`src/rtl/phy_rx_lane_arbiter.sv`:
```
// phy_rx_lane_arbiter: round-robin, burst-limited arbiter that moves one
// granted lane word per cycle into a registered output stage with
// downstream backpressure, plus a saturating delivered-word counter.
module phy_rx_lane_arbiter #(
    parameter int DATA_W    = 32,
    parameter int NUM_LANES = 4,
    parameter int MAX_BURST = 4,
    parameter int LANE_W    = 2
) (
    input  logic                          clk_Arb,
    input  logic                          reset,
    input  logic                          enable_Arb,
    input  logic [NUM_LANES-1:0]          valid_in_Arb,
    input  logic [NUM_LANES*DATA_W-1:0]   data_in_Arb,
    output logic [NUM_LANES-1:0]          ready_out_Arb,
    input  logic                          ready_in_Arb,
    output logic                          valid_out_Arb,
    output logic [DATA_W-1:0]             data_out_Arb,
    output logic [LANE_W-1:0]             lane_out_Arb,
    output logic [15:0]                   word_cnt_Arb
);

    typedef enum logic {IDLE = 1'b0, BURST = 1'b1} state_t;

    localparam logic [3:0] BURST_LIMIT = 4'(MAX_BURST);

    state_t              state_q, state_d;
    logic [LANE_W-1:0]   rr_ptr_q, rr_ptr_d;
    logic [LANE_W-1:0]   cur_lane_q, cur_lane_d;
    logic [3:0]          burst_cnt_q, burst_cnt_d;
    logic                valid_out_q, valid_out_d;
    logic [DATA_W-1:0]   data_out_q, data_out_d;
    logic [LANE_W-1:0]   lane_out_q, lane_out_d;
    logic [15:0]         word_cnt_q, word_cnt_d;

    logic                can_accept;
    logic [LANE_W-1:0]   sel;
    logic                sel_found;
    logic [LANE_W-1:0]   search_idx;
    logic                xfer;
    logic [LANE_W-1:0]   xfer_lane;
    logic [NUM_LANES-1:0] ready_raw;

    // Lane index after l, wrapping from the last lane back to lane 0.
    function automatic logic [LANE_W-1:0] next_lane(input logic [LANE_W-1:0] l);
        if (int'(l) == NUM_LANES - 1) return '0;
        return l + 1'b1;
    endfunction

    // Round-robin search: first valid lane starting at rr_ptr.
    always_comb begin
        sel        = rr_ptr_q;
        sel_found  = 1'b0;
        search_idx = rr_ptr_q;
        for (int i = 0; i < NUM_LANES; i++) begin
            if (!sel_found && valid_in_Arb[search_idx]) begin
                sel       = search_idx;
                sel_found = 1'b1;
            end
            search_idx = next_lane(search_idx);
        end
    end

    // Grant FSM next state, per-lane ready and output/counter next values.
    always_comb begin
        state_d     = state_q;
        rr_ptr_d    = rr_ptr_q;
        cur_lane_d  = cur_lane_q;
        burst_cnt_d = burst_cnt_q;
        ready_raw   = '0;
        xfer        = 1'b0;
        xfer_lane   = cur_lane_q;
        can_accept  = enable_Arb && (!valid_out_q || ready_in_Arb);

        case (state_q)
            IDLE: begin
                if (sel_found) begin
                    ready_raw[sel] = can_accept;
                    xfer           = can_accept;
                    xfer_lane      = sel;
                end
                if (xfer) begin
                    if (MAX_BURST > 1) begin
                        state_d     = BURST;
                        cur_lane_d  = sel;
                        burst_cnt_d = 4'd1;
                    end else begin
                        rr_ptr_d = next_lane(sel);
                    end
                end
            end
            BURST: begin
                ready_raw[cur_lane_q] = can_accept;
                xfer = can_accept && valid_in_Arb[cur_lane_q];
                // Disable or an empty granted lane gives the grant up; the
                // empty-lane case spends this cycle as a bubble.
                if (!enable_Arb || (can_accept && !valid_in_Arb[cur_lane_q])) begin
                    state_d  = IDLE;
                    rr_ptr_d = next_lane(cur_lane_q);
                end else if (xfer) begin
                    burst_cnt_d = burst_cnt_q + 4'd1;
                    if (burst_cnt_q + 4'd1 == BURST_LIMIT) begin
                        state_d  = IDLE;
                        rr_ptr_d = next_lane(cur_lane_q);
                    end
                end
            end
            default: state_d = IDLE;
        endcase

        valid_out_d = valid_out_q;
        data_out_d  = data_out_q;
        lane_out_d  = lane_out_q;
        if (xfer) begin
            valid_out_d = 1'b1;
            data_out_d  = data_in_Arb[xfer_lane*DATA_W +: DATA_W];
            lane_out_d  = xfer_lane;
        end else if (ready_in_Arb) begin
            valid_out_d = 1'b0;
        end

        word_cnt_d = word_cnt_q;
        if (valid_out_q && ready_in_Arb && (word_cnt_q != 16'hFFFF)) begin
            word_cnt_d = word_cnt_q + 16'd1;
        end
    end

    // State, output stage and counter registers with asynchronous reset.
    always_ff @(posedge clk_Arb or posedge reset) begin
        if (reset) begin
            state_q     <= IDLE;
            rr_ptr_q    <= '0;
            cur_lane_q  <= '0;
            burst_cnt_q <= '0;
            valid_out_q <= 1'b0;
            data_out_q  <= '0;
            lane_out_q  <= '0;
            word_cnt_q  <= '0;
        end else begin
            state_q     <= state_d;
            rr_ptr_q    <= rr_ptr_d;
            cur_lane_q  <= cur_lane_d;
            burst_cnt_q <= burst_cnt_d;
            valid_out_q <= valid_out_d;
            data_out_q  <= data_out_d;
            lane_out_q  <= lane_out_d;
            word_cnt_q  <= word_cnt_d;
        end
    end

    // Ready is forced low while reset is asserted.
    always_comb begin
        ready_out_Arb = reset ? '0 : ready_raw;
    end

    assign valid_out_Arb = valid_out_q;
    assign data_out_Arb  = data_out_q;
    assign lane_out_Arb  = lane_out_q;
    assign word_cnt_Arb  = word_cnt_q;

endmodule

```
`config.mk`:
```
export PLATFORM = asap7
export DESIGN_NAME = phy_rx_lane_arbiter
export DESIGN_NICKNAME = d
export VERILOG_FILES = /design/src/rtl/phy_rx_lane_arbiter.sv
export SDC_FILE = /design/constraint.sdc
export NUM_CORES = 1
export LEC_CHECK = 0
export ABC_AREA = 1
export BUFFER_PORTS_ARGS = -buffer_cell BUFx2_ASAP7_75t_R
export CAP_MARGIN = 20
export CORE_UTILIZATION = 54
export CORNER = TC
export DETAILED_ROUTE_END_ITERATION = 7
export GPL_ROUTABILITY_DRIVEN = 0
export GPL_TIMING_DRIVEN = 1
export HOLD_SLACK_MARGIN = 5.0
export PLACE_DENSITY_LB_ADDON = 0.3
export SLEW_MARGIN = 10
export SYNTH_ARGS = -nofsm -noshare
export SYNTH_HDL_FRONTEND = slang
export SYNTH_SLANG_ARGS = --single-unit
```
`constraint.sdc`:
```
# times in ps, capacitances in fF
create_clock -name clk_Arb -period 549 [get_ports clk_Arb]
set_clock_uncertainty 20 [all_clocks]
set_input_delay 27.45 -clock clk_Arb [delete_from_list [all_inputs] [get_ports clk_Arb]]
set_output_delay 27.45 -clock clk_Arb [all_outputs]
set_load 0.5 [all_outputs]
```
==> results of run 1 <==
-- placed cells by master, fill, tap and decap left out, types with 3 or more instances in the layout --
cell type / n
DFFASRHQNx1: 60
NOR2x1: 30
NAND2x1: 57
AOI21x1: 78
BUFx2: 416
NAND2x2: 4
TIEHIx1: 60
OAI21x1: 110
INVx3: 3
BUFx6f: 8
BUFx4: 9
OA21x2: 72
BUFx3: 11
AO21x1: 21
AND3x1: 13
INVx1: 71
AND2x2: 53
XOR2x2: 16
-- sequential cells by signal, summed over array words and instances, names as in the netlist --
register	cells
data_out_Arb	32
word_cnt_Arb	16
burst_cnt_q	4
cur_lane_q	2
lane_out_Arb	2
rr_ptr_q	2
state_q	1
valid_out_Arb	1
-- final timing paths --
path / startpoint / to / slack [ps] / depth (start not counted)
max: rr_ptr_q[0] / ready_out_Arb[3] / 20 / 12
min: data_in_Arb[41] / data_out_Arb[9] / 11 / 6
max reg2reg: rr_ptr_q[0] / data_out_Arb[14] / 24 / 16
max in group asynchronous: reset / data_out_Arb[23] / 437 / 5
min in group asynchronous: reset / word_cnt_Arb[1] / 23 / 5
min reg2reg: word_cnt_Arb[11] / word_cnt_Arb[11] / 43 / 1
-- timing repair --
action / in CTS / in global routing
setup endpoints to repair: 0 / 19
hold endpoints to repair: 55 / 16
setup buffers: 0 / 3
hold buffers: 194 / 32
resized for setup: 0 / 2
-- cell type report --
cell class / count / area (um2)
tie: 60 / 2.62
timing repair buffer: 435 / 32.5
clock buffer: 10 / 1.12
sequential: 60 / 22.7
clock inverter: 6 / 0.569
tap: 88 / 2.57
inverter: 75 / 3.40
fill: 632 / 29.4
multi-input combinational: 462 / 48.8
-- cell families after synthesis --
logic type      after synthesis  synth area share
simple gates                163             0.185
other cells                   1          0.000551
xor+xnor                     17            0.0343
flops                        60             0.287
buf+inv                     122            0.0996
compound gates              282             0.394
-- metal layers --
metal | wire (um) | part of all wire | vias up | global-route usage
M1 | - | - | 2973 | -
M2 | 687 | 0.31 | 4075 | 0.288
M3 | 1140 | 0.51 | 637 | 0.288
M4 | 287 | 0.13 | 121 | 0.0427
M5 | 118 | 0.053 | 0 | 0.0498
M6 | 0 | 0 | 0 | 0
M7 | 0 | 0 | - | 0
-- metrics by stage --
stage | utilization | cell area [um2] | worst slack, ps
floorplan | - | 82.0 | 136
global placement | 0.666 | 95.7 | 73.6
detailed placement | 0.666 | 95.7 | 64.4
CTS | 0.776 | 112 | 7.67
global route | 0.795 | 114 | 1.36
finish | 0.795 | 114 | 20.1
-- worst reg2reg max path, delay by kind of cell, from the launching register on --
family	cells	stage delay, ps
buf+inv	5	162
simple gates	5	109
compound gates	5	101
xor+xnor	1	60
flops	1	58
==> metrics.csv, run 1 <==
stage,metric,value,unit
die,die_h,14.1,um
clock_tree,cts_tree,built,
sta,clock.fmax,1890,MHz
synth,synth-main-ff-cell,DFFASRHQNx1,
synth,syn_avg_cell_area,0.123,um2
sta,rsz0062_at_grt,no,
final_layout,instances_no_fill,1196,
clock_tree,cts_sinks,60,
global_routing,grt_overflow_total,0,
clock_tree,cts-buffers-inserted,9,
global_routing,grt_pass1_wl,3520,um
die,rows,44,
placement,placedCellCount,951,
setup_path,worstPathMaxFanout,16,
clock_tree,clk_pin_slew,25,ps
placement,dpl.hpwl,1470,um
worst_hold_path,hp-class,primary input to flip-flop,
die,top_level_ports,191,
setup_path,endpoint_kind,primary output,
sta,final_hold_viol_count,0,
drt,wl_per_cell,1.87,um
setup_path,required,502,ps
drt,firstDrtPassIters,3,
synth,yosys_warnings,1,
sta,finalCritPeriodShare,0.963,
drt,drt_iter0_drc,117,
final_layout,fin_nets,1239,
sta,hold_slack,11.1,ps
setup_path,max_stage_delay,58,ps
synth,synth_top_cell_area_share,0.287,
sta,worstMarginPinSlew,139,ps
sta,finalSetupTns,0,ps
drt,routed_wl,2230,um
setup_path,cp_top_family,simple AND/OR/NAND/NOR gates,
synth,synth.most_common_cell,OAI21x1,
sta,drv_slew,0,
sta,relSlewSlack,0.566,
sta,setup_violations,0,
final_layout,area_delta_synth_final,44.0,%
synth,netlist_top_cells_area,"DFFASRHQNx1 (29%), OAI21x1 (16%), AOI21x1 (11%)",
placement,port_buffers,190,
drt,drc,0,
setup_path,worstPathCellList,BUFx3 -> XOR2x2 -> OAI21x1 -> NAND2x2 -> NOR3x1 -> NAND2x2 -> AND3x1 -> INVx1 -> NOR2x1 -> AO21x1 -> AND2x2 -> BUFx2,
die,core,144,um2
global_routing,grt_max_degree,43,
flow_run,cap_violations,0,
clock_tree,clockBufferDepth,2,
setup_path,critPathLaunchType,flip-flop,
die,die_area,199,um2
setup_path,path_class,flip-flop to primary output,
synth,yosys.area.top_type,DFFASRHQNx1,
global_routing,grt_usage,0.137,
setup_path,cp.arrival,481,ps
setup_path,critPathSlowestCell,DFFASRHQNx1,
synth,synthCells,645,
synth,seq_area_frac_synth,0.287,
synth,syn_area,79.4,um2
setup_path,cpMostUsedCell,NAND2x2,
synth,synth_seq_cells,60,
die,start_util,0.552,
drt,routed-via-count,7806,
setup_path,worst-path-buf-inv,3,
synth,synth_common_cells,"OAI21x1 (110), AOI21x1 (78), INVx1 (72), OA21x2 (72), DFFASRHQNx1 (60)",
clock_tree,clk_latency,64,ps
clock_tree,htree_levels,3,
outcome,status,"finished, final reports clean",
clock_tree,cts_root_buffer,BUFx4,
sta,period_minus_slack,529,ps
die,die_w,14.1,um
final_layout,diodes,0,
final_layout,drive_gt1_frac,0.544,
synth,ys_async_sr_fraction,1.00,
global_routing,grt_pass1_vias,7603,
synth,synth_cell_types,27,
drt,postRouteAntennaNets,0,
drt,via_per_inst,6.53,
Power of run 1 is left out: the tool's default activity adds up to more than one toggle a clock period on the data nets, which glitch-free logic cannot reach.
==> inputs of run 2 (changes only) <==
PLACE_DENSITY = 0.93   (was unset)
PLACE_DENSITY_LB_ADDON = unset   (was 0.3)
==> metrics.csv, run 2 (synthesis results as in run 1) <==
stage,metric,value,unit
final_layout,fin_nets,1244,
placement,postPlaceCellArea,95.9,um2
placement,dpl.hpwl,1430,um
sta,worstMarginPinSlew,156,ps
final_layout,largest_reg_flops,32,
clock_tree,cts_resized,0,
setup_path,critPathLaunchType,flip-flop,
global_routing,grt_pass1_wl,3630,um
setup_path,required,577,ps
sta,finalCritPeriodShare,0.978,
final_layout,area_delta_synth_final,44.7,%
die,start_util,0.552,
final_layout,final_cell_area,115,um2
die,die_area,199,um2
sta,finalSetupTns,0,ps
drt,postRouteAntennaNets,0,
setup_path,worstPathCellList,BUFx6f -> XOR2x2 -> OAI21x1 -> NAND2x2 -> NOR3x1 -> NAND2x2 -> NAND2x2 -> AOI21x1 -> BUFx3 -> OAI21x1 -> NAND2x1 -> BUFx2 -> AOI21x1 -> BUFx2 -> AOI21x1 -> BUFx2,
global_routing,grt_use_m3,0.318,
die,top_level_ports,191,
placement,placedCellCount,953,
sta,relSlewSlack,0.513,
setup_path,critPathSlowestCell,DFFASRHQNx1,
sta,clock.fmax,1860,MHz
drt,drt_iter0_drc,108,
drt,drc,0,
drt,routed-via-count,8023,
outcome,status,"finished, final reports clean",
sta,fin_ws,12.1,ps
sta,period_minus_slack,537,ps
setup_path,worstPathMaxFanout,37,
sta,drv_slew,0,
global_routing,grt_pass1_vias,7647,
setup_path,worst-path-buf-inv,5,
placement,post-place-ws,67.9,ps
die,rows,44,
die,core,144,um2
final_layout,final_common_cell,BUFx2,
clock_tree,htree_levels,3,
worst_hold_path,hp-class,primary input to asynchronous set/reset pin,
setup_path,cp.arrival,565,ps
clock_tree,cts-buffers-inserted,9,
clock_tree,clockBufferDepth,2,
final_layout,drive_gt1_frac,0.546,
setup_path,max_stage_delay,71,ps
clock_tree,clk_pin_slew,24,ps
drt,firstDrtPassIters,4,
clock_tree,cts_sinks,60,
setup_path,path_class,flip-flop to flip-flop,
clock_tree,clk_latency,64,ps
global_routing,grt_usage,0.143,
drt,via_per_inst,6.68,
placement,port_buffers,190,
setup_path,worst-r2r-setup-slack,12,ps
final_layout,final_cell_mix,"BUFx2 (418), OAI21x1 (110), AOI21x1 (78)",
flow_run,cap_violations,0,
final_layout,instances_no_fill,1201,
die,die_w,14.1,um
global_routing,grt_util_m2,0.285,
setup_path,endpoint_kind,flip-flop,
drt,wl_per_cell,2.01,um
drt,routed_wl,2410,um
setup_path,cp_top_family,buffers and inverters,
die,die_h,14.1,um
final_layout,diodes,0,
setup_path,cp.depth,16,
global_routing,grt_max_degree,46,
global_routing,grt_overflow_total,0,
setup_path,r2r_cells,16,
global_routing,grt-busiest-layer,M3,
sta,setup_violations,0,
clock_tree,cts_tree,built,
sta,rsz0062_at_grt,no,
global_routing,m4_usage,0.0334,
clock_tree,cts_root_buffer,BUFx4,
sta,final_hold_viol_count,0,
final_layout,nFillCells,530,
## run 2: tightest hold or removal path, cell delays in order
cell	delay [ps]
BUFx2	15
BUFx2	17
BUFx2	18
INVx2	55
## run 2: cell type report
cell class | instances | area, um2 | share of cell area
multi-input combinational | 462 | 48.7 | 0.424
tie | 60 | 2.62 | 0.0229
tap | 88 | 2.57 | 0.0223
sequential | 60 | 22.7 | 0.198
clock buffer | 11 | 1.33 | 0.0116
timing repair buffer | 440 | 33.0 | 0.287
clock inverter | 5 | 0.510 | 0.00444
inverter | 75 | 3.40 | 0.0296
## run 2: path summary, 6_finish.rpt
path,start,to
setup / recovery,rr_ptr_q[1],data_out_Arb[9]
hold / removal,reset,word_cnt_Arb[5]
setup reg to reg,rr_ptr_q[1],data_out_Arb[9]
hold reg to reg,word_cnt_Arb[11],word_cnt_Arb[11]
max in group asynchronous,reset,data_out_Arb[29]
min in group clk_Arb,data_in_Arb[26],data_out_Arb[26]
## run 2: what timing repair did
action | in CTS | in global routing
hold endpoints to repair | 65 | 16
hold buffers | 196 | 32
setup buffers | 0 | 4
setup endpoints to repair | 0 | 24
## run 2: layer usage
layer,vias up,routed length [um]
M7,-,3
M6,2,0
M5,2,135
M4,154,276
M3,704,1300
M2,4178,691
M1,2983,-
## run 2: stage by stage
stage           util  hold slack (ps)
2_1_floorplan      -             21.6
3_3_place_gp   0.667             41.9
3_5_place_dp   0.667             43.4
4_1_cts        0.780            -3.74
5_1_grt        0.799             7.52
6_report       0.799             7.13
Power of run 2 is left out for the same reason.
==> inputs of run 3 (changes only) <==
ABC_AREA = unset   (was 1)
CORE_UTILIZATION = 52   (was 54)
PLACE_DENSITY = 0.82   (was 0.93)
==> metrics.csv, run 3 <==
stage,metric,value,unit
outcome,status,"finished, final reports clean",
synth,synth_common_cells,"OA211x2 (70), INVx1 (64), DFFASRHQNx1 (60)",
drt,routed-via-count,6069,
drt,wl_per_cell,2.13,um
setup_path,cp.arrival,404,ps
die,rows,41,
setup_path,worstPathCellList,OR3x1 -> AND3x1 -> AO21x1 -> BUFx3 -> AO32x1 -> AND2x2 -> BUFx2,
die,die_area,180,um2
sta,rsz0062_at_grt,no,
worst_hold_path,hp-class,primary input to flip-flop,
setup_path,max_stage_delay,81,ps
drt,firstDrtPassIters,5,
final_layout,post-route-util,0.716,
placement,port_buffers,190,
synth,synth_compound_gate_area_share,0.359,
drt,wl_m2,570,um
die,top_level_ports,191,
setup_path,path_class,flip-flop to primary output,
drt,drc,0,
setup_path,endpoint_kind,primary output,
power_and_ir_drop,power_density,11100,mW/mm2
die,die_w,13.4,um
setup_path,required,502,ps
synth,syn_area,67.8,um2
die,die_h,13.4,um
power_and_ir_drop,p_int,0.613,mW
setup_path,critPathSlowestCell,DFFASRHQNx1,
synth,synth_cell_types,36,
sta,setup_violations,0,
placement,dpl.hpwl,1300,um
power_and_ir_drop,combPwrFrac,0.616,
final_layout,final_common_cell,BUFx2,
flow_run,cap_violations,0,
synth,yosys.area.top_type,DFFASRHQNx1,
setup_path,critPathLaunchType,flip-flop,
sta,relSlewSlack,0.456,
global_routing,grt_overflow_total,0,
sta,finalCritPeriodShare,0.822,
sta,final_hold_viol_count,0,
power_and_ir_drop,vdd_drop_max,3130,uV
synth,synthXorXnorAreaFrac,0.0284,
sta,finalSetupTns,0,ps
global_routing,grt_pass1_wl,2840,um
drt,drt_iter0_drc,173,
final_layout,drive_gt1_frac,0.602,
sta,drv_slew,0,
synth,synth_seq_cells,60,
global_routing,grt_max_degree,44,
clock_tree,cts_resized,0,
drt,postRouteAntennaNets,0,
clock_tree,clk_latency,63,ps
synth,seq_area_frac_synth,0.336,
power_and_ir_drop,switching_share,0.385,
synth,synth_top_cell_area_share,0.336,
global_routing,grt_usage,0.124,
synth,synth_comb_area_leader,compound AO/OA/AOI/OAI gates,
synth,ys_async_sr_fraction,1.00,
final_layout,area_delta_synth_final,32.6,%
sta,clock.fmax,2220,MHz
die,start_util,0.540,
global_routing,grt_pass1_vias,5923,
clock_tree,clk_pin_slew,22,ps
final_layout,diodes,0,
clock_tree,cts_root_buffer,BUFx4,
final_layout,largest_reg_flops,32,
sta,period_minus_slack,451,ps
clock_tree,htree_levels,3,
clock_tree,cts_sinks,60,
drt,via_per_inst,7.07,
synth,synth.most_common_cell,OA211x2,
drt,routed_wl,1830,um
setup_path,worstPathMaxFanout,23,
placement,postPlaceCellArea,82.9,um2
die,core,126,um2
clock_tree,clockBufferDepth,2,
drt,wl_m3,903,um
synth,synthAdderAreaFrac,0,
sta,worstMarginPinSlew,174,ps
final_layout,fin_nets,908,
power_and_ir_drop,p_clk_frac,0.101,
clock_tree,cts_tree,built,
power_and_ir_drop,p_leak,61.3,nW
synth,synth-main-ff-cell,DFFASRHQNx1,
final_layout,final_cell_area,89.8,um2
power_and_ir_drop,power.switching,0.385,mW
synth,netlist_top_cells_area,"DFFASRHQNx1 (34%), OA211x2 (12%), AO211x2 (11%)",
power_and_ir_drop,pwr-share-seq,0.283,
synth,yosys_warnings,1,
clock_tree,cts-buffers-inserted,9,
final_layout,final_cell_mix,"BUFx2 (262), OA211x2 (70), INVx1 (63)",
synth,synth-simple-area-share,0.171,
final_layout,nFillCells,620,
synth,synthCells,476,
synth,syn_avg_cell_area,0.142,um2
clock_tree,cts_setup_buffers,0,
drt,wl_m4,215,um
==> run 3: path summary, 6_finish.rpt <==
path	cells after the start	to	slack, ps	start
worst max-delay path	7	ready_out_Arb[2]	98	rr_ptr_q[0]
worst min-delay path	5	valid_out_Arb	10	ready_in_Arb
worst max register to register	8	data_out_Arb[5]	113	rr_ptr_q[0]
worst min register to register	1	word_cnt_Arb[14]	43	word_cnt_Arb[15]
max in group asynchronous	6	burst_cnt_q[0]	379	reset
min in group asynchronous	5	data_out_Arb[25]	20	reset
==> run 3: per-stage QoR <==
stage | instances | setup WS, ps | hold WS [ps] | power, mW
6_report | 858 | 97.7 | 10.2 | 0.998
4_1_cts | 855 | 100 | 5.08 | 0.989
2_1_floorplan | 535 | 206 | 22.9 | 0.767
3_3_place_gp | 771 | 135 | 35.4 | 0.825
5_1_grt | 858 | 83.3 | 8.57 | 1.03
3_5_place_dp | 771 | 130 | 37.5 | 0.836
==> run 3: final cells by class <==
class | count | area (um2) | area share
Clock buffer | 12 | 1.50 | 0.0167
Clock inverter | 3 | 0.219 | 0.00243
Inverter | 64 | 2.81 | 0.0313
Multi-Input combinational cell | 308 | 37.8 | 0.421
Sequential cell | 60 | 22.7 | 0.253
Tap cell | 82 | 2.39 | 0.0266
Tie cell | 60 | 2.62 | 0.0292
Timing Repair Buffer | 269 | 19.7 | 0.219
==> run 3: layer usage <==
metal,vias up,part of all wire,GRT usage
M1,2239,-,-
M2,3195,0.31,0.256
M3,497,0.49,0.255
M4,138,0.12,0.0372
M5,0,0.075,0.0601
M6,0,0,0
M7,-,0,0
==> run 3: power by group through the flow <==
stage / combinational, mW / clock, mW / sequential (mW)
6_report: 0.615 / 0.101 / 0.282
5_1_grt: 0.643 / 0.105 / 0.286
4_1_cts: 0.607 / 0.100 / 0.282
3_5_place_dp: 0.552 / 0 / 0.285
3_3_place_gp: 0.542 / 0 / 0.283
2_1_floorplan: 0.496 / 0 / 0.271
==> run 3: cell families (layout without fill, tap and decap cells) <==
kind of cell	after synthesis	after routing
compound gates	167	167
flops	60	60
xor+xnor	12	12
buf+inv	107	348
simple gates	129	129
other cells	1	60
==> run 3: worst max-delay path, delay by kind of cell, from the launching register on <==
| kind | cells | cell delay (ps) |
|---|---|---|
| AND/OR/NAND/NOR | 3 | 80 |
| buffers and inverters | 2 | 73 |
| flip-flops | 1 | 81 |
| AO/OA/AOI/OAI | 2 | 97 |
==> run 3: what timing repair did <==
action	4_1_cts	5_1_grt
setup endpoints to repair	0	0
endpoints found under the hold margin	55	3
hold buffers	69	3
Note: power is estimated with default switching activity, not from simulation.
